===== src/rtl/cache_axi_bridge_if.sv =====
// cache_axi_bridge_if
// Single-requester cache_* bus between cache_axi_bridge and the AXI master.
//   master modport : bridge side, drives requests/write data, receives beats
//   slave modport  : AXI master side, returns read beats and write responses
// Signals:
//   cache_ce/ren/rready/raddr/cacher_burst_length : read request
//   cache_wen/wvalid/waddr/wdata/wlast/wsel/cachew_burst_length : write request
//   cache_brust_type/size : fixed INCR, 4-byte beats
//   rdata_i/rdata_valid_i : returned read beat
//   wdata_resp_i          : current write beat consumed
interface cache_axi_bridge_if;
   logic        cache_ce;
   logic        cache_ren;
   logic        cache_rready;
   logic [31:0] cache_raddr;
   logic [7:0]  cacher_burst_length;
   logic        cache_wen;
   logic        cache_wvalid;
   logic [31:0] cache_waddr;
   logic [31:0] cache_wdata;
   logic        cache_wlast;
   logic [3:0]  cache_wsel;
   logic [7:0]  cachew_burst_length;
   logic [1:0]  cache_brust_type;
   logic [2:0]  cache_brust_size;
   logic [31:0] rdata_i;
   logic        rdata_valid_i;
   logic        wdata_resp_i;

   modport master (
      output cache_ce, cache_ren, cache_rready, cache_raddr, cacher_burst_length,
      output cache_wen, cache_wvalid, cache_waddr, cache_wdata, cache_wlast,
      output cache_wsel, cachew_burst_length, cache_brust_type, cache_brust_size,
      input  rdata_i, rdata_valid_i, wdata_resp_i
   );

   modport slave (
      input  cache_ce, cache_ren, cache_rready, cache_raddr, cacher_burst_length,
      input  cache_wen, cache_wvalid, cache_waddr, cache_wdata, cache_wlast,
      input  cache_wsel, cachew_burst_length, cache_brust_type, cache_brust_size,
      output rdata_i, rdata_valid_i, wdata_resp_i
   );
endinterface


===== src/rtl/cache_axi_bridge.sv =====
// cache_axi_bridge
// Arbitrates icache refills, dcache refills and dcache writebacks/uncached
// stores onto the single-requester cache_* bus. Read beats are assembled into
// a line buffer; writeback lines are sliced into 32-bit beats.
// Ports:
//   clk, rst            : clock, synchronous active-high reset
//   i_rreq/i_raddr      : icache refill request (level) and line address
//   i_rline/i_rvalid    : assembled line and one-cycle completion pulse
//   d_rreq/d_raddr/d_runcached : dcache read request, address, single-word flag
//   d_rline/d_rvalid    : assembled line (uncached word in [31:0]) and pulse
//   d_wreq/d_waddr/d_wline/d_wuncached/d_wsel : dcache write request
//   d_wdone             : one-cycle pulse after the last write beat is consumed
//   bus                 : cache_* bus toward the AXI master (master modport)
// Macro CACHE_AXI_BRIDGE_DPRIO_EN: when defined, dcache always wins a read tie;
// otherwise ties are resolved round-robin.
//
// Read FSM
//   state  | meaning
//   R_IDLE | waiting for a grantable read request
//   R_BUSY | burst in flight, collecting beats into the line buffer
//   R_DONE | completion pulse to the owner is high this cycle
// Write FSM
//   state  | meaning
//   W_IDLE | waiting for d_wreq
//   W_BUSY | beats being handed out, one per wdata_resp_i
module cache_axi_bridge #(
   parameter int LINE_WORDS = 4
) (
   input  logic                    clk,
   input  logic                    rst,
   input  logic                    i_rreq,
   input  logic [31:0]             i_raddr,
   output logic [32*LINE_WORDS-1:0] i_rline,
   output logic                    i_rvalid,
   input  logic                    d_rreq,
   input  logic [31:0]             d_raddr,
   input  logic                    d_runcached,
   output logic [32*LINE_WORDS-1:0] d_rline,
   output logic                    d_rvalid,
   input  logic                    d_wreq,
   input  logic [31:0]             d_waddr,
   input  logic [32*LINE_WORDS-1:0] d_wline,
   input  logic                    d_wuncached,
   input  logic [3:0]              d_wsel,
   output logic                    d_wdone,
   cache_axi_bridge_if.master      bus
);
   localparam int CW = $clog2(LINE_WORDS) + 1;
   localparam int OFF = $clog2(4 * LINE_WORDS);
   localparam logic [7:0] LINE_LEN = 8'(LINE_WORDS - 1);

   typedef enum logic [1:0] {R_IDLE, R_BUSY, R_DONE} rstate_t;
   typedef enum logic {W_IDLE, W_BUSY} wstate_t;

   rstate_t                        r_rstate;
   logic [CW-1:0]                  r_rcnt;
   logic [LINE_WORDS-1:0][31:0]    r_rbuf;
   logic [31:0]                    r_raddr;
   logic [7:0]                     r_rlen;
   logic                           r_ren;
   logic                           r_rowner_d;
   logic                           r_irvalid;
   logic                           r_drvalid;

   wstate_t                        r_wstate;
   logic [CW-1:0]                  r_wcnt;
   logic [LINE_WORDS-1:0][31:0]    r_wbuf;
   logic [31:0]                    r_waddr;
   logic [7:0]                     r_wlen;
   logic [3:0]                     r_wsel;
   logic                           r_wen;
   logic                           r_wdone;

   logic                           w_pick_d;
   logic [31:0]                    w_gaddr;
   logic                           w_hazard;
   logic                           w_grant;
   logic                           w_wlast;

`ifdef CACHE_AXI_BRIDGE_DPRIO_EN
   always_comb w_pick_d = d_rreq;
`else
   // r_prio_d is set when the icache won the previous grant, so a tie goes to dcache.
   logic r_prio_d;
   always_comb w_pick_d = d_rreq & (~i_rreq | r_prio_d);

   always_ff @(posedge clk) begin
      if (rst)          r_prio_d <= 1'b0;
      else if (w_grant) r_prio_d <= ~w_pick_d;
   end
`endif

   always_comb begin
      w_gaddr  = w_pick_d ? d_raddr : i_raddr;
      // Reads to a line that is being written back must wait for the write to drain.
      w_hazard = (r_wstate == W_BUSY) && (w_gaddr[31:OFF] == r_waddr[31:OFF]);
      w_grant  = (r_rstate == R_IDLE) && (i_rreq | d_rreq) && !w_hazard;
      w_wlast  = (r_wstate == W_BUSY) && (8'(r_wcnt) == r_wlen);
   end

   always_ff @(posedge clk) begin
      if (rst) begin
         r_rstate   <= R_IDLE;
         r_rcnt     <= '0;
         r_rbuf     <= '0;
         r_raddr    <= '0;
         r_rlen     <= '0;
         r_ren      <= 1'b0;
         r_rowner_d <= 1'b0;
         r_irvalid  <= 1'b0;
         r_drvalid  <= 1'b0;
      end else begin
         r_irvalid <= 1'b0;
         r_drvalid <= 1'b0;
         case (r_rstate)
            R_IDLE: if (w_grant) begin
               r_rstate   <= R_BUSY;
               r_raddr    <= w_gaddr;
               r_rowner_d <= w_pick_d;
               r_rlen     <= (w_pick_d && d_runcached) ? 8'd0 : LINE_LEN;
               r_rcnt     <= '0;
               r_ren      <= 1'b1;
            end
            R_BUSY: if (bus.rdata_valid_i) begin
               r_rbuf[r_rcnt[CW-2:0]] <= bus.rdata_i;
               r_rcnt <= r_rcnt + CW'(1);
               if (8'(r_rcnt) == r_rlen) begin
                  r_rstate  <= R_DONE;
                  r_ren     <= 1'b0;
                  r_irvalid <= ~r_rowner_d;
                  r_drvalid <= r_rowner_d;
               end
            end
            default: r_rstate <= R_IDLE;
         endcase
      end
   end

   always_ff @(posedge clk) begin
      if (rst) begin
         r_wstate <= W_IDLE;
         r_wcnt   <= '0;
         r_wbuf   <= '0;
         r_waddr  <= '0;
         r_wlen   <= '0;
         r_wsel   <= '0;
         r_wen    <= 1'b0;
         r_wdone  <= 1'b0;
      end else begin
         r_wdone <= 1'b0;
         case (r_wstate)
            W_IDLE: if (d_wreq) begin
               r_wstate <= W_BUSY;
               r_waddr  <= d_waddr;
               r_wbuf   <= d_wline;
               r_wsel   <= d_wuncached ? d_wsel : 4'b1111;
               r_wlen   <= d_wuncached ? 8'd0 : LINE_LEN;
               r_wcnt   <= '0;
               r_wen    <= 1'b1;
            end
            default: if (bus.wdata_resp_i) begin
               r_wcnt <= r_wcnt + CW'(1);
               if (w_wlast) begin
                  r_wstate <= W_IDLE;
                  r_wen    <= 1'b0;
                  r_wdone  <= 1'b1;
               end
            end
         endcase
      end
   end

   assign i_rline  = r_rbuf;
   assign d_rline  = r_rbuf;
   assign i_rvalid = r_irvalid;
   assign d_rvalid = r_drvalid;
   assign d_wdone  = r_wdone;

   assign bus.cache_ce            = r_ren | r_wen;
   assign bus.cache_ren           = r_ren;
   assign bus.cache_rready        = r_ren;
   assign bus.cache_raddr         = r_raddr;
   assign bus.cacher_burst_length = r_rlen;
   assign bus.cache_wen           = r_wen;
   assign bus.cache_wvalid        = r_wen;
   assign bus.cache_waddr         = r_waddr;
   assign bus.cache_wdata         = r_wbuf[r_wcnt[CW-2:0]];
   assign bus.cache_wlast         = w_wlast;
   assign bus.cache_wsel          = r_wsel;
   assign bus.cachew_burst_length = r_wlen;
   assign bus.cache_brust_type    = 2'b01;
   assign bus.cache_brust_size    = 3'b010;
endmodule


===== src/flat_wrapper.sv =====
// flat-port wrapper written by rule: the top's interface ports become plain ports
module cache_axi_bridge_flat 
#(
   parameter int LINE_WORDS = 4
)
  (clk, rst, i_rreq, i_raddr, i_rline, i_rvalid, d_rreq, d_raddr, d_runcached, d_rline, d_rvalid, d_wreq, d_waddr, d_wline, d_wuncached, d_wsel, d_wdone, bus_cache_ce, bus_cache_ren, bus_cache_rready, bus_cache_raddr, bus_cacher_burst_length, bus_cache_wen, bus_cache_wvalid, bus_cache_waddr, bus_cache_wdata, bus_cache_wlast, bus_cache_wsel, bus_cachew_burst_length, bus_cache_brust_type, bus_cache_brust_size, bus_rdata_i, bus_rdata_valid_i, bus_wdata_resp_i);
  cache_axi_bridge_if bus_i ();
  input  logic clk;
  input  logic rst;
  input  logic i_rreq;
  input  logic [31:0] i_raddr;
  output logic [32*LINE_WORDS-1:0] i_rline;
  output logic i_rvalid;
  input  logic d_rreq;
  input  logic [31:0] d_raddr;
  input  logic d_runcached;
  output logic [32*LINE_WORDS-1:0] d_rline;
  output logic d_rvalid;
  input  logic d_wreq;
  input  logic [31:0] d_waddr;
  input  logic [32*LINE_WORDS-1:0] d_wline;
  input  logic d_wuncached;
  input  logic [3:0] d_wsel;
  output logic d_wdone;
  output wire logic [$bits(bus_i.cache_ce)-1:0] bus_cache_ce;
  output wire logic [$bits(bus_i.cache_ren)-1:0] bus_cache_ren;
  output wire logic [$bits(bus_i.cache_rready)-1:0] bus_cache_rready;
  output wire logic [$bits(bus_i.cache_raddr)-1:0] bus_cache_raddr;
  output wire logic [$bits(bus_i.cacher_burst_length)-1:0] bus_cacher_burst_length;
  output wire logic [$bits(bus_i.cache_wen)-1:0] bus_cache_wen;
  output wire logic [$bits(bus_i.cache_wvalid)-1:0] bus_cache_wvalid;
  output wire logic [$bits(bus_i.cache_waddr)-1:0] bus_cache_waddr;
  output wire logic [$bits(bus_i.cache_wdata)-1:0] bus_cache_wdata;
  output wire logic [$bits(bus_i.cache_wlast)-1:0] bus_cache_wlast;
  output wire logic [$bits(bus_i.cache_wsel)-1:0] bus_cache_wsel;
  output wire logic [$bits(bus_i.cachew_burst_length)-1:0] bus_cachew_burst_length;
  output wire logic [$bits(bus_i.cache_brust_type)-1:0] bus_cache_brust_type;
  output wire logic [$bits(bus_i.cache_brust_size)-1:0] bus_cache_brust_size;
  input wire logic [$bits(bus_i.rdata_i)-1:0] bus_rdata_i;
  input wire logic [$bits(bus_i.rdata_valid_i)-1:0] bus_rdata_valid_i;
  input wire logic [$bits(bus_i.wdata_resp_i)-1:0] bus_wdata_resp_i;
  assign bus_cache_ce = bus_i.cache_ce;
  assign bus_cache_ren = bus_i.cache_ren;
  assign bus_cache_rready = bus_i.cache_rready;
  assign bus_cache_raddr = bus_i.cache_raddr;
  assign bus_cacher_burst_length = bus_i.cacher_burst_length;
  assign bus_cache_wen = bus_i.cache_wen;
  assign bus_cache_wvalid = bus_i.cache_wvalid;
  assign bus_cache_waddr = bus_i.cache_waddr;
  assign bus_cache_wdata = bus_i.cache_wdata;
  assign bus_cache_wlast = bus_i.cache_wlast;
  assign bus_cache_wsel = bus_i.cache_wsel;
  assign bus_cachew_burst_length = bus_i.cachew_burst_length;
  assign bus_cache_brust_type = bus_i.cache_brust_type;
  assign bus_cache_brust_size = bus_i.cache_brust_size;
  assign bus_i.rdata_i = bus_rdata_i;
  assign bus_i.rdata_valid_i = bus_rdata_valid_i;
  assign bus_i.wdata_resp_i = bus_wdata_resp_i;
  cache_axi_bridge #(.LINE_WORDS(LINE_WORDS)) u_core (.clk(clk), .rst(rst), .i_rreq(i_rreq), .i_raddr(i_raddr), .i_rline(i_rline), .i_rvalid(i_rvalid), .d_rreq(d_rreq), .d_raddr(d_raddr), .d_runcached(d_runcached), .d_rline(d_rline), .d_rvalid(d_rvalid), .d_wreq(d_wreq), .d_waddr(d_waddr), .d_wline(d_wline), .d_wuncached(d_wuncached), .d_wsel(d_wsel), .d_wdone(d_wdone), .bus(bus_i));
endmodule

===== config.mk =====
export PLATFORM = asap7
export DESIGN_NAME = cache_axi_bridge_flat
export DESIGN_NICKNAME = d
export VERILOG_FILES = /design/src/rtl/cache_axi_bridge_if.sv /design/src/rtl/cache_axi_bridge.sv /design/src/flat_wrapper.sv
export SDC_FILE = /design/constraint.sdc
export NUM_CORES = 1
export LEC_CHECK = 0
export BUFFER_PORTS_ARGS = -buffer_cell BUFx2_ASAP7_75t_R
export CAP_MARGIN = 40
export CELL_PAD_IN_SITES_DETAIL_PLACEMENT = 1
export CELL_PAD_IN_SITES_GLOBAL_PLACEMENT = 1
export CORE_MARGIN = 1
export CORE_UTILIZATION = 42
export CORNER = TC
export DETAILED_ROUTE_END_ITERATION = 8
export HOLD_SLACK_MARGIN = 6.0
export MAX_ROUTING_LAYER = M5
export PLACE_DENSITY = 0.84
export SYNTH_ARGS = -nofsm -noshare
export SYNTH_HDL_FRONTEND = slang
export SYNTH_SLANG_ARGS = --single-unit
export TNS_END_PERCENT = 30

===== constraint.sdc =====
# times in ps, capacitances in fF
create_clock -name clk -period 675 [get_ports clk]
set_input_delay 67.5 -clock clk [delete_from_list [all_inputs] [get_ports clk]]
set_output_delay 67.5 -clock clk [all_outputs]
set_load 1 [all_outputs]

===== asap7_excerpts/config.mk =====
# Some lines of asap7/config.mk
# The design's config.mk overrides what is set with ?=.
export DONT_USE_CELLS          = *x1p*_ASAP7* *xp*_ASAP7*
export DONT_USE_CELLS          += SDF* ICG*
export IO_PLACER_H             ?= M4
export IO_PLACER_V             ?= M5
export PLACE_DENSITY ?= 0.60
export MIN_ROUTING_LAYER       ?= M2
export MIN_CLK_ROUTING_LAYER   ?= M4
export MAX_ROUTING_LAYER       ?= M7

===== asap7_excerpts/tech.lef =====
# Some lines of asap7/lef/asap7_tech_1x_201209.lef
LAYER M2
  TYPE ROUTING ;
  DIRECTION HORIZONTAL ;
  WIDTH 0.018 ;
  PITCH 0.045 0.036 ;
END M2
LAYER M3
  TYPE ROUTING ;
  DIRECTION VERTICAL ;
  PITCH 0.036 ;
  WIDTH 0.018 ;
END M3
LAYER M4
  TYPE ROUTING ;
  DIRECTION HORIZONTAL ;
  PITCH 0.048 ;
  WIDTH 0.024 ;
END M4
LAYER M5
  TYPE ROUTING ;
  DIRECTION VERTICAL ;
  PITCH 0.048 ;
  WIDTH 0.024 ;
END M5
LAYER M6
  TYPE ROUTING ;
  DIRECTION HORIZONTAL ;
  PITCH 0.064 ;
  WIDTH 0.032 ;
END M6
LAYER M7
  TYPE ROUTING ;
  DIRECTION VERTICAL ;
  PITCH 0.064 ;
  WIDTH 0.032 ;
  TYPE ROUTING ;
  DIRECTION VERTICAL ;
END M7
# Some lines of asap7/lef/asap7sc7p5t_28_R_1x_220121a.lef
SITE asap7sc7p5t
  CLASS CORE ;
  SIZE 0.054 BY 0.270 ;
END asap7sc7p5t

===== asap7_excerpts/setRC.tcl =====
# Some lines of asap7/setRC.tcl
# Resistance in kohm and capacitance in fF, per um of wire. Final timing uses extracted values instead.
set_layer_rc -layer M2 -resistance 4.62311E-02 -capacitance 1.84542E-01
set_layer_rc -layer M3 -resistance 3.63251E-02 -capacitance 1.53955E-01
set_layer_rc -layer M4 -resistance 2.03083E-02 -capacitance 1.89434E-01
set_layer_rc -layer M5 -resistance 1.93005E-02 -capacitance 1.71593E-01
set_layer_rc -layer M6 -resistance 1.18619E-02 -capacitance 1.76146E-01
set_layer_rc -layer M7 -resistance 1.25311E-02 -capacitance 1.47030E-01
set_wire_rc -signal -resistance 3.23151E-02 -capacitance 1.73323E-01
set_wire_rc -clock -resistance 5.13971E-02 -capacitance 1.44549E-01

===== asap7_excerpts/cells.lib =====
/* Parts of the Liberty data used for synthesis and timing (excerpt, values as in the source). It
   holds, for a selection of cell families, the type with the most total area after synthesis of the
   first run. Some cells of the worst setup path after layout of the first run are included. Some of
   that path's arcs have their delay table, in full. Units and nominal conditions, the same in each
   file, are given once. Other cells, attributes and tables are omitted. */
/* asap7/lib/NLDM/asap7sc7p5t_INVBUF_RVT_TT_nldm_220122.lib.gz */
library (asap7sc7p5t_INVBUF_RVT_TT_nldm_211120) {
  delay_model : table_lookup;
  capacitive_load_unit (1,ff);
  leakage_power_unit : "1pW";
  time_unit : "1ps";
  voltage_unit : "1V";
  nom_temperature : 25;
  nom_voltage : 0.7;
  operating_conditions (PVT_0P7V_25C) {
    process : 1;
    temperature : 25;
    voltage : 0.7;
  }
  cell (BUFx2_ASAP7_75t_R) {
    area : 0.0729;
    leakage_power () {
      value : 136.426;
    }
    pin (Y) {
      direction : output;
      function : "A";
      max_capacitance : 92.16;
    }
    pin (A) {
      direction : input;
      capacitance : 0.534279;
      rise_capacitance : 0.534279;
      fall_capacitance : 0.53423;
    }
  }
  cell (INVx1_ASAP7_75t_R) {
    area : 0.04374;
    leakage_power () {
      value : 51.1588;
    }
    pin (Y) {
      direction : output;
      function : "!A";
      max_capacitance : 46.08;
    }
    pin (A) {
      direction : input;
      capacitance : 0.619928;
      rise_capacitance : 0.619928;
      fall_capacitance : 0.619647;
    }
  }
}
/* asap7/lib/NLDM/asap7sc7p5t_OA_RVT_TT_nldm_211120.lib.gz */
library (asap7sc7p5t_OA_RVT_TT_nldm_211120) {
  cell (OA211x2_ASAP7_75t_R) {
    area : 0.11664;
    leakage_power () {
      value : 158.446;
    }
    pin (Y) {
      direction : output;
      function : "(A1 * B * C) + (A2 * B * C)";
      max_capacitance : 92.16;
    }
    pin (A1) {
      direction : input;
      capacitance : 0.488092;
      rise_capacitance : 0.483123;
      fall_capacitance : 0.488092;
    }
    pin (A2) {
      direction : input;
      capacitance : 0.516908;
      rise_capacitance : 0.516651;
      fall_capacitance : 0.516908;
    }
    pin (B) {
      direction : input;
      capacitance : 0.393812;
      rise_capacitance : 0.393812;
      fall_capacitance : 0.387549;
    }
    pin (C) {
      direction : input;
      capacitance : 0.404454;
      rise_capacitance : 0.404454;
      fall_capacitance : 0.395856;
    }
  }
}
/* asap7/lib/NLDM/asap7sc7p5t_SEQ_RVT_TT_nldm_220123.lib */
library (asap7sc7p5t_SEQ_RVT_TT_nldm_220123) {
  lu_table_template (delay_template_7x7) {
    variable_1 : input_net_transition;
    variable_2 : total_output_net_capacitance;
  }
  cell (DFFHQNx1_ASAP7_75t_R) {
    area : 0.2916;
    leakage_power () {
      value : 229.737;
    }
    pin (QN) {
      direction : output;
      function : "IQN";
      max_capacitance : 46.08;
      timing () {
        related_pin : "CLK";
        timing_sense : non_unate;
        timing_type : rising_edge;
        cell_fall (delay_template_7x7) {
          index_1 ("5, 10, 20, 40, 80, 160, 320");
          index_2 ("0.72, 1.44, 2.88, 5.76, 11.52, 23.04, 46.08");
          values ( \
            "45.3965, 50.6291, 58.9449, 71.3712, 92.0028, 130.155, 205.035", \
            "47.1353, 52.3665, 60.6831, 73.1098, 93.7363, 131.906, 206.78", \
            "50.4067, 55.6394, 63.9543, 76.3841, 97.0178, 135.181, 210.049", \
            "56.0443, 61.2689, 69.5821, 82.014, 102.663, 140.816, 215.688", \
            "63.7522, 69.0054, 77.3232, 89.7627, 110.403, 148.556, 223.446", \
            "74.2208, 79.4393, 87.7537, 100.194, 120.85, 159.017, 233.905", \
            "88.24, 93.4425, 101.744, 114.199, 134.848, 173.039, 247.907" \
          );
        }
      }
    }
    pin (CLK) {
      direction : input;
      capacitance : 0.474736;
      rise_capacitance : 0.474467;
      fall_capacitance : 0.474736;
    }
    pin (D) {
      direction : input;
      capacitance : 0.558822;
      rise_capacitance : 0.558822;
      fall_capacitance : 0.555706;
    }
    ff (IQN,IQNN) {
      clocked_on : "CLK";
      next_state : "!D";
    }
  }
}
/* asap7/lib/NLDM/asap7sc7p5t_SIMPLE_RVT_TT_nldm_211120.lib.gz */
library (asap7sc7p5t_SIMPLE_RVT_TT_nldm_211120) {
  lu_table_template (delay_template_7x7_x1) {
    variable_1 : input_net_transition;
    variable_2 : total_output_net_capacitance;
  }
  cell (AND2x2_ASAP7_75t_R) {
    area : 0.08748;
    pin (Y) {
      direction : output;
      function : "(A * B)";
      max_capacitance : 92.16;
      timing () {
        related_pin : "B";
        timing_sense : positive_unate;
        timing_type : combinational;
        cell_rise (delay_template_7x7_x1) {
          index_1 ("5, 10, 20, 40, 80, 160, 320");
          index_2 ("1.44, 2.88, 5.76, 11.52, 23.04, 46.08, 92.16");
          values ( \
            "19.3874, 22.9997, 29.2926, 41.028, 63.9819, 109.645, 200.823", \
            "21.042, 24.6474, 30.9179, 42.684, 65.5665, 111.298, 202.421", \
            "24.0901, 27.6689, 33.958, 45.7099, 68.6626, 114.338, 205.529", \
            "29.1856, 32.8519, 39.2134, 50.9233, 73.883, 119.549, 210.757", \
            "35.9253, 39.6315, 46.0417, 57.8838, 80.9535, 126.654, 217.862", \
            "44.7857, 48.6958, 55.1477, 66.9493, 90.0904, 136.087, 227.247", \
            "55.5272, 59.9823, 66.7524, 78.5316, 101.355, 147.208, 238.648" \
          );
        }
      }
    }
    pin (A) {
      direction : input;
      capacitance : 0.483326;
      rise_capacitance : 0.483326;
      fall_capacitance : 0.470103;
    }
    pin (B) {
      direction : input;
      capacitance : 0.526322;
      rise_capacitance : 0.526025;
      fall_capacitance : 0.526322;
    }
  }
  cell (NAND2x1_ASAP7_75t_R) {
    area : 0.08748;
    leakage_power () {
      value : 91.2355;
    }
    pin (Y) {
      direction : output;
      function : "(!A) + (!B)";
      max_capacitance : 46.08;
      timing () {
        related_pin : "B";
        timing_sense : negative_unate;
        timing_type : combinational;
        cell_fall (delay_template_7x7_x1) {
          index_1 ("5, 10, 20, 40, 80, 160, 320");
          index_2 ("0.72, 1.44, 2.88, 5.76, 11.52, 23.04, 46.08");
          values ( \
            "6.5223, 8.65977, 12.8212, 21.0656, 37.5115, 70.413, 136.198", \
            "8.14373, 10.2745, 14.4145, 22.6994, 39.1016, 72.107, 137.834", \
            "10.2158, 13.1088, 17.7457, 25.9856, 42.3784, 75.3163, 141.036", \
            "12.9037, 16.8992, 23.1671, 32.7547, 49.335, 82.1571, 147.899", \
            "15.9811, 21.3879, 30.0204, 43.0511, 62.8081, 95.4389, 161.352", \
            "19.2702, 26.6206, 38.4652, 56.308, 82.4591, 122.475, 188.335", \
            "21.6028, 31.7518, 47.6553, 72.2157, 108.6, 161.703, 241.635" \
          );
        }
      }
    }
    pin (A) {
      direction : input;
      capacitance : 0.990183;
      rise_capacitance : 0.990183;
      fall_capacitance : 0.953971;
    }
    pin (B) {
      direction : input;
      capacitance : 0.990331;
      rise_capacitance : 0.988843;
      fall_capacitance : 0.990331;
    }
  }
}

## After elaboration in Yosys (flattened, before gate mapping)

Cells that the tools add are included.

| word-level totals | value |
|---|---|
| register bits | 356 |
| bits in read-only memories | 0 |
| bits in writable memories | 0 |
| word-level logic and storage cells | 102 |
| memories | 0 |
| latch bits | 0 |

| operators by class | value |
|---|---|
| equal/unequal tests | 9 |
| div/mod/pow operators | 0 |
| muxes and demuxes | 32 |
| bitwise operators | 12 |
| shifts and indexed selects | 0 |
| $mul | 0 |
| add/sub/neg operators | 2 |
| magnitude comparators | 3 |
| reductions and logical operators | 20 |

Operator list:

| operator | number |
|---|---|
| 128-bit bitwise mux | 1 |
| 32-bit two-way mux | 3 |
| 32-bit binary-select mux with 2-bit select | 1 |
| 32-bit demux with 2-bit select | 1 |
| 28-bit == test | 1 |
| 3-bit by 8-bit == test with 1-bit output | 2 |
| 3-bit two-way mux | 5 |
| 1-bit two-way mux | 12 |
| 2-bit two-way mux | 5 |
| 3-bit AND reduction | 3 |
| 1-bit NOT | 8 |
| 2-bit AND reduction | 4 |
| 3-bit by 1-bit adder with 3-bit output (second input constant) | 2 |
| 1-bit logical AND | 6 |
| 2-bit by 3-bit < comparator with 1-bit output (second input constant) | 2 |
| 2-bit != test (second input constant) | 3 |
| 3-bit one-hot mux with 2 select lines | 1 |
| 4-bit two-way mux | 1 |
| 2-bit by 1-bit != test with 1-bit output (second input constant) | 2 |
| 2-bit one-hot mux with 2 select lines | 1 |
| 4-bit AND reduction | 1 |
| 2-bit nonzero test | 2 |
| 4-bit OR reduction | 1 |
| 1-bit bitwise OR | 3 |
| other kinds (7) | 7 |

## Logic depth before layout (Yosys ltp)

Gate-level depths: netlist of the first run.

| depth | value |
|---|---|
| depth in word-level cells | 10 |
| mapped depth | 13 |
| gate-level depth less buffers | 9 |

## Worst setup path before layout of the first run

OpenSTA, ideal clock, no wires.

| timing path | value |
|---|---|
| path type | register -> register |
| from | register u_core.r_prio_d |
| to | register u_core.r_raddr[16] (netlist: u_core.bus.cache_raddr[16]) |
| path buffers | 3 |
| setup time | 20.1 ps |
| arrival time | 383.1 ps |
| clock period less this slack | 403.2 ps |
| cell stages (with the launch flop) | 12 |
| path slack | 271.8 ps |
| path through | DFFHQNx1 > NAND2x2 > BUFx6f > AND3x1 > AO211x2 > AND5x1 > AND5x1 > AND4x1 > AO31x2 > BUFx6f > BUFx2 > OA211x2 |

| between the ends | value |
|---|---|
| word-level cells in the longest chain between the ends | 8 |

Ends and longest elaborated chain:

| element | line | source |
|---|---|---|
| start: declaration | cache_axi_bridge.sv:84 | `logic r_prio_d;` |
| start signal: assignment | cache_axi_bridge.sv:89 | `else if (w_grant) r_prio_d <= ~w_pick_d;` |
| 1-bit bitwise OR (*) | cache_axi_bridge.sv:85 | `always_comb w_pick_d = d_rreq & (~i_rreq \| r_prio_d);` |
| 1-bit AND (*) | cache_axi_bridge.sv:85 |  |
| 32-bit two-way mux (*) | cache_axi_bridge.sv:94 | `w_gaddr = w_pick_d ? d_raddr : i_raddr;` |
| 28-bit == test | cache_axi_bridge.sv:96 | `w_hazard = (r_wstate == W_BUSY) && (w_gaddr[31:OFF] == r_waddr[31:OFF]);` |
| 1-bit logical AND | cache_axi_bridge.sv:96 |  |
| 1-bit logical NOT | cache_axi_bridge.sv:97 | `w_grant = (r_rstate == R_IDLE) && (i_rreq \| d_rreq) && !w_hazard;` |
| 1-bit logical AND | cache_axi_bridge.sv:97 |  |
| 2-bit AND reduction (no source line) | -- |  |
| end signal: assignment | cache_axi_bridge.sv:118 | `r_raddr <= w_gaddr;` |
| end: declaration | cache_axi_bridge.sv:58 | `logic [31:0] r_raddr;` |

Mark *: on every way between the ends. The rest lies on a longest branch, timed or not.
A chain may end at the register's enable or synchronous reset.

## Worst setup path in the final report of the first run

| timing path | value |
|---|---|
| from | register u_core.r_prio_d |
| to | register u_core.r_raddr[14] (netlist: u_core.bus.cache_raddr[14]) |

Same word-level chain as after synthesis.

## Cells and area after synthesis of the first run, for the excerpt's cell types

Instances and area:

| cell type | number | area (µm²) |
|---|---|---|
| DFFHQNx1 | 342 | 99.727 |
| OA211x2 | 369 | 43.040 |
| NAND2x1 | 270 | 23.620 |
| BUFx2 | 290 | 21.141 |
| INVx1 | 256 | 11.197 |
| AND2x2 | 11 | 0.962 |
| other types (25) | 362 | 35.721 |
| total | 1900 | 235.409 |

## Slew, load and delay along the final worst setup path of the first run

Extracted parasitics: loads include the wires, and delays are computed at the effective capacitance, not at the whole load.

| start of the path | value |
|---|---|
| path type | register -> register |
| launch clock arrival | 93.5 ps |

Arcs:

| cell type | pins | edge in and out | input wire delay (ps) | slew at the input (ps) | load (fF) | cell delay (ps) |
|---|---|---|---|---|---|---|
| DFFHQNx1 | CLK -> QN | rise -> fall | 0.0 | 17.4 | 4.87 | 71.5 |
| NAND2x2 | A -> Y | fall -> rise | 0.4 | 50.2 | 14.61 | 53.1 |
| AND2x2 | B -> Y | rise -> rise | 0.8 | 77.9 | 16.83 | 65.6 |
| AO21x1 | A2 -> Y | rise -> rise | 6.4 | 86.7 | 2.81 | 40.5 |
| OA22x2 | A2 -> Y | rise -> rise | 0.2 | 30.5 | 0.91 | 27.8 |
| AND4x1 | C -> Y | rise -> rise | 0.1 | 10.4 | 0.74 | 30.3 |
| AND4x1 | D -> Y | rise -> rise | 0.1 | 14.6 | 1.32 | 34.6 |
| AO31x2 | A2 -> Y | rise -> rise | 0.2 | 19.8 | 17.91 | 57.0 |
| BUFx3 | A -> Y | rise -> rise | 1.1 | 89.1 | 23.25 | 62.1 |
| NAND2x1 | B -> Y | rise -> fall | 5.3 | 79.2 | 0.67 | 15.5 |
| OA211x2 | B -> Y | fall -> fall | 0.1 | 19.8 | 0.83 | 38.3 |

| end of the path | value |
|---|---|
| arrival time | 604.4 ps |
| required time | 757.7 ps |
| path slack | 153.2 ps |

==> results of run 1 <==
logic make-up (layout without fill, tap and decap cells):
kind of cell,after synthesis,after routing,synth area share
buffers and inverters,554,1051,0.142
AOI/OAI and AO/OA,551,551,0.260
and+or+nand+nor,440,440,0.166
DFF,342,342,0.424
xor gates and xnor gates,11,11,0.00749
other,2,17,0.000372
state kept, by name, indices dropped and copies added, names as in the netlist:
register                        count
u_core.r_rcnt                       3
u_core.r_rowner_d                   1
u_core.bus.cache_wen                1
u_core.r_wstate                     1
u_core.d_wdone                      1
u_core.bus.cache_raddr             32
u_core.bus.cache_wsel               4
u_core.bus.cachew_burst_length      1
u_core.r_prio_d                     1
u_core.r_wbuf                     128
u_core.d_rvalid                     1
u_core.r_wcnt                       3
u_core.bus.cache_waddr             32
u_core.r_rstate                     2
u_core.bus.cacher_burst_length      1
u_core.bus.cache_ren                1
u_core.d_rline                    128
u_core.i_rvalid                     1
layer usage:
layer	up-vias	global-route usage	share of wire
M2	10326	0.272	0.36
M3	1438	0.243	0.46
M6	0	-	0
M5	0	0.0350	0.047
M7	-	-	0
M4	370	0.0555	0.13
M1	7140	-	-
power by group:
group | switching [mW] | internal [mW] | leakage [nW] | total [mW]
Combinational | 0.134 | 0.150 | 185 | 0.284
Clock | 0.220 | 0.295 | 15.0 | 0.516
Sequential | 0.0303 | 0.655 | 76.7 | 0.686
Total | 0.385 | 1.10 | 277 | 1.49
per-stage QoR:
stage	utilization	setup WS [ps]	std cells
5_1_grt	0.515	131	2586
4_1_cts	0.513	153	2569
3_5_place_dp	0.484	132	2447
2_1_floorplan	-	272	1915
6_report	0.515	153	2586
3_3_place_gp	0.481	140	2444
worst paths after layout:
path	to	slack (ps)
worst max-delay path	u_core.bus.cache_raddr[14]	153
worst min register to register	u_core.i_rvalid	67
worst min-delay path	u_core.d_rline[126]	12
worst max register to register	u_core.bus.cache_raddr[14]	153
layout by cell type, fill, tap and decap left out, types with 8 or more instances in the layout:
cell type,n
BUFx2,742
BUFx16f,18
INVx1,254
OR2x2,98
TIELOx1,15
OA211x2,369
BUFx24,8
OAI21x1,33
AND4x1,14
BUFx3,12
AO21x1,101
XNOR2x2,11
AND3x1,23
OR3x1,11
AND2x2,11
OA21x2,33
NAND2x1,270
DFFHQNx1,341
area by class of cell:
type / count / share of cell area
Clock inverter: 4 / 0.00128
Tap cell: 174 / 0.0178
Multi-Input combinational cell: 1002 / 0.358
Timing Repair Buffer: 758 / 0.199
Sequential cell: 342 / 0.350
Tie cell: 17 / 0.00261
Inverter: 257 / 0.0397
Clock buffer: 32 / 0.0325
Yosys cell counts (all sizes together), types with 5 or more instances:
cell type    n  area share
AO21       101       0.038
NOR2         5      0.0019
DFFHQN     342        0.42
AND4        14      0.0061
OR2         98       0.036
AOI21        5      0.0025
AND2        12      0.0047
AOI22        5      0.0031
OR3         11      0.0041
INV        257       0.048
OA21        33       0.014
OA211      369        0.18
OAI21       33       0.016
XNOR2       11      0.0075
BUF        297       0.095
AND3        23      0.0085
NAND2      271        0.10
==> run_results.csv, run 1 <==
group,metric,value,unit
floorplanning,dieHeight,25.7,µm
sta,finalClockSkew,8.61,ps
placement,dpl.hpwl,5.11,mm
clock_network,cts_setup_buffers,0,
synth,syn-cell-area,235,µm²
critical_path,cp_top_family,"simple AND/OR/NAND/NOR gates",
sta,grt_setup_unrepaired,"no",
synth,ys.flop_type,"DFFHQNx1",
critical_path,cp-end-kind,"register",
critical_path,cp_data_required_time,758,ps
routing,wl_per_cell,2.76,µm
power,ir_worst_vdd,2.43,mV
global_routing,grt_max_degree,142,
hold_path,worstHoldStart,"bus_rdata_i[30]",
hold_path,hold_path_class,"primary input to register",
power,power,1.49,mW
layout,multi_input_area,102,µm²
flow_run,maxCapViolCount,0,
layout,finalInstanceArea,285,µm²
critical_path,startpoint,"u_core.r_prio_d",
sta,hold_viol,0,
placement,place.gp.congestion,0.671,
routing,drtIter0Drc,561,
layout,seqCellArea,99.8,µm²
floorplanning,die_w,25.7,µm
critical_path,crit_top_cell,"AND4x1",
layout,areaGrowthSynthToFinish,21.2,%
critical_path,crit_buf_inv,1,
clock_network,path_clk_slew,17,ps
sta,relSlewSlack,-0.101,
routing,drt-m2-wl,2.60,mm
critical_path,startpoint_type,"register",
sta,period_share,0.773,
run_status,violations,"slew limit",
synth,yosysSeqAreaShare,0.424,
global_routing,grt_pass1_vias,18144,
sta,hold_ws,12.0,ps
clock_network,clockBufferDepth,3,
layout,final_layout_size_suffix_gt1_frac,0.550,
clock_network,htree_levels,1,
layout,fill_cells,3890,
synth,postSynth.asyncResetShare,0,
power,p_leak,277,nW
floorplanning,initial_core_util,0.425,
synth,synthDistinctLibCells,31,
sta,fin_setup_tns,0,ps
routing,drc,0,
placement,placed_area,268,µm²
synth,syn_area_per_cell,0.124,µm²
clock_network,post_cts_resized,0,
sta,worstMarginPinSlew,352,ps
placement,port_buffers,637,
clock_network,cts_tree,"built",
critical_path,worst_path_largest_cell_delay,71,ps
layout,diodes,0,
floorplanning,core,554,µm²
routing,antenna_left,0,
floorplanning,dieArea,659,µm²
layout,final_nets,2667,
floorplanning,ios,655,
synth,ys_seq_elements,342,
sta,setup_violations,0,
critical_path,path_class,"register to register",
critical_path,crit_fanout,26,
synth,ys_warn_count,1,
routing,postRouteWirelength,7.15,mm
routing,wl_m4,905,µm
clock_network,cts-buffers-inserted,20,
power,power-per-cell-area,5210,mW/mm²
critical_path,r2r-start,"u_core.r_prio_d",
floorplanning,rows,87,
clock_network,cts.sinks,342,
critical_path,cp.depth,10,
routing,viasPerCell,7.45,
routing,dr.pass1.iters,4,
global_routing,grt_overflow_total,0,
critical_path,r2r_cells,10,
clock_network,clkLatencyLatePin,92,ps
clock_network,cts-root-buf,"BUFx8",
synth,syn_inst,1900,
sta,period_minus_slack,522,ps
critical_path,slowest_stage,"DFFHQNx1",
hold_path,holdPathStages,2,
run_status,status,"finished with violations",
sta,final_max_slew_viol_count,53,
sta,max_freq,1.92,GHz
global_routing,grtUsageTotal,0.161,
critical_path,crit_chain,"NAND2x2, AND2x2, AO21x1, OA22x2, AND4x1, AND4x1, AO31x2, BUFx3, NAND2x1, OA211x2",
clock_network,cts_hold_buf,86,
routing,num_vias,19274,
routing,wl_m3,3.31,mm
global_routing,grt_pass1_wl,10.5,mm
critical_path,arrival,604,ps
Power figures use the tool's default switching activity.
==> run 2, diff against run 1 <==
--- a/config.mk
+++ b/config.mk
@@ -5,17 +5,18 @@
 export SDC_FILE = /design/constraint.sdc
 export NUM_CORES = 1
 export LEC_CHECK = 0
+export ABC_AREA = 1
 export BUFFER_PORTS_ARGS = -buffer_cell BUFx2_ASAP7_75t_R
 export CAP_MARGIN = 40
 export CELL_PAD_IN_SITES_DETAIL_PLACEMENT = 1
 export CELL_PAD_IN_SITES_GLOBAL_PLACEMENT = 1
 export CORE_MARGIN = 1
-export CORE_UTILIZATION = 42
+export CORE_UTILIZATION = 36
 export CORNER = TC
 export DETAILED_ROUTE_END_ITERATION = 8
 export HOLD_SLACK_MARGIN = 6.0
 export MAX_ROUTING_LAYER = M5
-export PLACE_DENSITY = 0.84
+export PLACE_DENSITY = 0.75
 export SYNTH_ARGS = -nofsm -noshare
 export SYNTH_HDL_FRONTEND = slang
 export SYNTH_SLANG_ARGS = --single-unit
==> constraint.sdc (replaced) <==
# times in ps, capacitances in fF
create_clock -name clk -period 470 [get_ports clk]
set_input_delay 47 -clock clk [delete_from_list [all_inputs] [get_ports clk]]
set_output_delay 47 -clock clk [all_outputs]
set_load 1 [all_outputs]
==> run_results.csv, run 2 <==
group,metric,value,unit
global_routing,grt_pass1_wl,12.4,mm
clock_network,clockBufferDepth,3,
synth,synth_compound_area_frac,0.281,
clock_network,cts-buffers-inserted,21,
routing,dr.pass1.iters,4,
floorplanning,ios,655,
placement,dp_slack,45.2,ps
layout,areaGrowthSynthToFinish,27.0,%
sta,period_minus_slack,431,ps
routing,drtIter0Drc,492,
floorplanning,dieArea,847,µm²
synth,synth_comb_area_leader,"compound AO/OA/AOI/OAI gates",
layout,final_layout_size_suffix_gt1_frac,0.484,
layout,diodes,0,
synth,yosys.area_share.simple,0.197,
placement,place.gp.congestion,0.631,
global_routing,grt_pass1_vias,21949,
flow_run,maxCapViolCount,0,
floorplanning,initial_core_util,0.362,
global_routing,grt_overflow_total,0,
routing,num_vias,22365,
routing,viasPerCell,6.92,
floorplanning,rows,100,
synth,yosysSeqAreaShare,0.377,
clock_network,cts-root-buf,"BUFx8",
global_routing,grtUsageTotal,0.147,
synth,ys.flop_type,"DFFHQNx1",
floorplanning,core,730,µm²
power,ir_worst_vdd,3.00,mV
sta,hold_viol,0,
layout,stdcell_count,3232,
sta,finalClockSkew,9.13,ps
synth,ys_warn_count,1,
synth,syn-cell-area,264,µm²
floorplanning,dieHeight,29.1,µm
synth,yosys-top-cells-area,"DFFHQNx1, NAND2x1, OA211x2, BUFx2, AOI21x1",
layout,final_cell_mix,"BUFx2, NAND2x1, DFFHQNx1, INVx1, OA211x2",
synth,synth_xor_area_frac,0.000607,
critical_path,path_class,"register to primary output",
layout,finalInstanceArea,336,µm²
sta,final_max_slew_viol_count,0,
sta,setup_slack,39.0,ps
sta,fin_setup_tns,0,ps
synth,postSynth.asyncResetShare,0,
hold_path,hold_path_class,"primary input to register",
sta,max_freq,2.32,GHz
clock_network,cts_tree,"built",
critical_path,startpoint_type,"register",
clock_network,cts.sinks,342,
global_routing,grt_max_degree,142,
synth,synth_top_area_frac,0.377,
critical_path,arrival,384,ps
layout,layout_commonest_cell,"BUFx2",
run_status,status,"finished clean",
critical_path,cp_data_required_time,423,ps
synth,synth_common_cells,"NAND2x1, DFFHQNx1, INVx1",
sta,setup_violations,0,
sta,period_share,0.917,
synth,synthDistinctLibCells,25,
routing,drc,0,
power,p_leak,300,nW
critical_path,crit_fanout,28,
critical_path,cp-end-kind,"primary output",
synth,synth.most_common_cell,"NAND2x1",
placement,dpl.hpwl,5.81,mm
layout,fill_cells,5050,
synth,synth_adder_area_share,0,
clock_network,htree_levels,1,
clock_network,cts_setup_buffers,0,
placement,port_buffers,637,
power,power-per-cell-area,6570,mW/mm²
placement,placedCellCount,2814,
clock_network,path_clk_slew,18,ps
routing,antenna_left,0,
synth,syn_area_per_cell,0.121,µm²
synth,syn_inst,2187,
synth,yosys.area.top_type,"DFFHQNx1",
routing,wl_per_cell,2.55,µm
sta,worstMarginPinSlew,270,ps
placement,placed_area,299,µm²
floorplanning,die_w,29.1,µm
clock_network,clkLatencyLatePin,93,ps
synth,ys_seq_elements,342,
sta,grt_setup_unrepaired,"no",
layout,final_nets,3238,
power,power,2.21,mW
sta,relSlewSlack,0.156,
routing,postRouteWirelength,8.23,mm
## run 2: final timing paths
kind	from	endpoint	slack, ps	cells past startpoint
worst max-delay path	u_core.r_wcnt[1]	bus_cache_wdata[15]	39	5
worst min-delay path	d_wline[28]	u_core.r_wbuf[28]	8	3
worst max register to register	u_core.r_prio_d	u_core.bus.cacher_burst_length[0]	40	14
worst min register to register	u_core.bus.cache_raddr[25]	u_core.bus.cache_raddr[25]	54	1
## run 2: worst max-delay path, stage by stage, from the launching register on
cell,delay (ps)
DFFHQNx1,65
INVx2,70
BUFx3,61
AOI21x1,16
AO32x1,43
BUFx2,23
## run 2: metrics by stage
stage | util | hold slack, ps
after global placement | 0.410 | 53.2
after CTS | 0.460 | 6.09
final | 0.460 | 8.17
after global routing | 0.460 | 6.19
after floorplan | - | 51.4
after detailed placement | 0.410 | 53.5
## run 2: per-layer routing
| metal | routed length, µm | global-route usage |
|---|---|---|
| M2 | 3060 | 0.243 |
| M3 | 4040 | 0.238 |
| M4 | 751 | 0.0376 |
| M5 | 378 | 0.0299 |
| M6 | 0 | - |
| M7 | 0 | - |
## run 2: logic make-up (layout without fill, tap and decap cells)
family,count (synthesis),in the layout
compound gates,635,635
buf+inv,634,1413
simple gates,573,573
flops,342,342
other cells,2,17
xor+xnor,1,1
## run 2: power breakdown
part           internal (mW)  switching (mW)
logic                  0.255           0.289
registers              0.940          0.0450
clock network          0.352           0.326
## run 2: timing repair
action	in CTS	in global routing
hold endpoints to repair	196	0
gates resized for setup	0	0
hold buffers	383	0
## run 2: area by class of cell
class	count	area, µm²	area share
Multi-Input combinational cell	1209	126	0.377
Sequential cell	342	99.8	0.297
Timing Repair Buffer	1052	78.6	0.234
Inverter	326	14.4	0.0429
Clock buffer	29	7.73	0.0230
Tap cell	251	7.32	0.0218
Clock inverter	6	0.846	0.00252
Tie cell	17	0.744	0.00221
==> run 3, diff against run 2 <==
--- a/config.mk
+++ b/config.mk
@@ -6,17 +6,19 @@
 export NUM_CORES = 1
 export LEC_CHECK = 0
 export ABC_AREA = 1
+export ABC_CLOCK_PERIOD_IN_PS = 470
 export BUFFER_PORTS_ARGS = -buffer_cell BUFx2_ASAP7_75t_R
 export CAP_MARGIN = 40
 export CELL_PAD_IN_SITES_DETAIL_PLACEMENT = 1
 export CELL_PAD_IN_SITES_GLOBAL_PLACEMENT = 1
 export CORE_MARGIN = 1
-export CORE_UTILIZATION = 36
+export CORE_UTILIZATION = 37
 export CORNER = TC
+export CTS_BUF_LIST = BUFx2_ASAP7_75t_R
 export DETAILED_ROUTE_END_ITERATION = 8
 export HOLD_SLACK_MARGIN = 6.0
 export MAX_ROUTING_LAYER = M5
-export PLACE_DENSITY = 0.75
+export PLACE_DENSITY = 0.76
 export SYNTH_ARGS = -nofsm -noshare
 export SYNTH_HDL_FRONTEND = slang
 export SYNTH_SLANG_ARGS = --single-unit
==> run_results.csv, run 3 (synthesized netlist as in run 2, its figures left out) <==
group,metric,value,unit
global_routing,grt_max_degree,160,
sta,relSlewSlack,0.0836,
power,power-per-cell-area,5830,mW/mm²
layout,fill_cells,5496,
clock_network,cts.sinks,342,
sta,period_minus_slack,456,ps
sta,worstMarginPinSlew,293,ps
routing,num_vias,26346,
critical_path,regToRegSetupSlack,14,ps
routing,drc,0,
floorplanning,dieArea,825,µm²
floorplanning,initial_core_util,0.375,
floorplanning,die_w,28.7,µm
power,p_leak,340,nW
layout,layout_commonest_cell,"BUFx2",
floorplanning,ios,655,
clock_network,htree_levels,2,
layout,final_layout_size_suffix_gt1_frac,0.576,
routing,antenna_left,0,
critical_path,cp_top_family,"buffers and inverters",
sta,grt_setup_unrepaired,"no",
routing,postRouteWirelength,10.4,mm
routing,dr.pass1.iters,4,
sta,hold_ws,21.4,ps
power,p_int,1.47,mW
floorplanning,rows,98,
critical_path,worst_path_largest_cell_delay,67,ps
placement,dpl.hpwl,5.74,mm
routing,viasPerCell,6.80,
layout,seqCellArea,99.8,µm²
power,pwr-share-clk,0.245,
power,ir_worst_vdd,2.34,mV
clock_network,cts-root-buf,"BUFx2",
layout,final_nets,3857,
sta,fin_setup_tns,0,ps
sta,period_share,0.970,
run_status,status,"finished clean",
sta,setup_violations,0,
layout,areaGrowthSynthToFinish,42.8,%
critical_path,cp-end-kind,"register",
layout,diodes,0,
layout,multi_input_area,126,µm²
power,seq_power_share,0.447,
layout,final_cell_mix,"BUFx2, NAND2x1, DFFHQNx1, INVx1, OA211x2",
sta,hold_viol,0,
clock_network,path_clk_slew,28,ps
clock_network,cts-buffers-inserted,61,
power,p_sw,0.728,mW
routing,drtIter0Drc,531,
critical_path,crit_fanout,74,
layout,final_util,0.535,
critical_path,startpoint_type,"register",
hold_path,hold_path_class,"primary input to register",
clock_network,clockBufferDepth,3,
global_routing,grt_pass1_vias,23753,
flow_run,maxCapViolCount,0,
sta,final_max_slew_viol_count,0,
critical_path,crit_buf_inv,5,
global_routing,grtUsageTotal,0.162,
global_routing,grt_pass1_wl,13.2,mm
critical_path,path_class,"register to register",
placement,place.gp.congestion,0.622,
critical_path,slowest_stage,"DFFHQNx1",
sta,max_freq,2.19,GHz
clock_network,clkLatencyLatePin,120,ps
sta,finalClockSkew,16.0,ps
critical_path,crit_chain,"NAND2x2, BUFx12f, AOI21x1, INVx1, AOI21x1, NOR2x1, NOR2x1, NAND2x1, NOR2x1, NAND2x1, OAI21x1, BUFx10, OAI21x1, BUFx2, AOI21x1, BUFx2",
placement,port_buffers,637,
global_routing,grt_overflow_total,0,
clock_network,cts_tree,"built",
critical_path,arrival,562,ps
critical_path,cp_data_required_time,576,ps
power,p_comb_frac,0.308,
floorplanning,core,706,µm²
routing,wl_per_cell,2.69,µm
power,power,2.20,mW
floorplanning,dieHeight,28.7,µm
power,p_sw_frac,0.331,
run 3: cell types whose count changed in the layout (fill, tap and decap cells not counted), moves of 5 or more:
| cell | before | now |
|---|---|---|
| BUFx2 | 1019 | 1675 |
| BUFx16f | 18 | 0 |
| INVx2 | 2 | 10 |
| BUFx3 | 16 | 23 |
| BUFx6f | 10 | 16 |
| BUFx10 | 9 | 4 |
| BUFx4f | 5 | 0 |
run 3: layout make-up:
type	instances	area share
repair buffers	1631	0.322
inverters	326	0.0382
well taps	246	0.0190
multi-input cells	1209	0.335
clock inverters	11	0.00197
clock buffers	91	0.0176
tie cells	17	0.00197
flip-flops and latches	342	0.264
run 3: repair_timing:
item	in CTS	in global routing
setup buffers	1	8
hold buffers	585	363
hold endpoints to repair	340	316
gates resized for setup	1	13
setup endpoints to repair	24	13
cloned	0	2
pin swaps	0	4
run 3: power by group through the flow:
stage,Sequential [mW],Clock (mW),Combinational (mW)
after floorplan,1.01,0,0.360
after global placement,1.01,0,0.471
after detailed placement,1.01,0,0.478
after CTS,0.978,0.529,0.581
after global routing,0.985,0.572,0.704
final,0.983,0.538,0.678
run 3: worst paths after layout:
kind | start | depth (start not counted) | end
hold reg to reg | u_core.bus.cache_raddr[31] | 1 | u_core.bus.cache_raddr[31]
setup reg to reg | u_core.r_prio_d | 16 | u_core.bus.cache_raddr[24]
hold / removal | i_raddr[7] | 7 | u_core.bus.cache_raddr[7]
setup / recovery | u_core.r_prio_d | 16 | u_core.bus.cache_raddr[24]
run 3: metal layers:
layer	wire [µm]	global-route usage	part of all wire	vias to the layer above
M3	5440	0.267	0.52	1821
M1	-	-	-	9779
M5	604	0.0420	0.058	0
M6	0	-	0	0
M7	0	-	0	-
M2	3320	0.252	0.32	14219
M4	1070	0.0451	0.10	527
run 3: worst reg2reg max path: stages, from the launching register on:
cell and delay, ps:
DFFHQNx1 67, NAND2x2 18, BUFx12f 34, AOI21x1 51
INVx1 26, AOI21x1 19, NOR2x1 17, NOR2x1 14
NAND2x1 11, NOR2x1 14, NAND2x1 14, OAI21x1 36
BUFx10 42, OAI21x1 17, BUFx2 31, AOI21x1 13
BUFx2 20
run 3: per-stage QoR:
step,instances,setup WS (ps),instance area (µm²)
5_1_grt,3873,1.20,378
4_1_cts,3499,14.0,349
6_report,3873,14.0,378
2_1_floorplan,2202,117,265
3_5_place_dp,2811,46.7,299
3_3_place_gp,2811,55.4,299
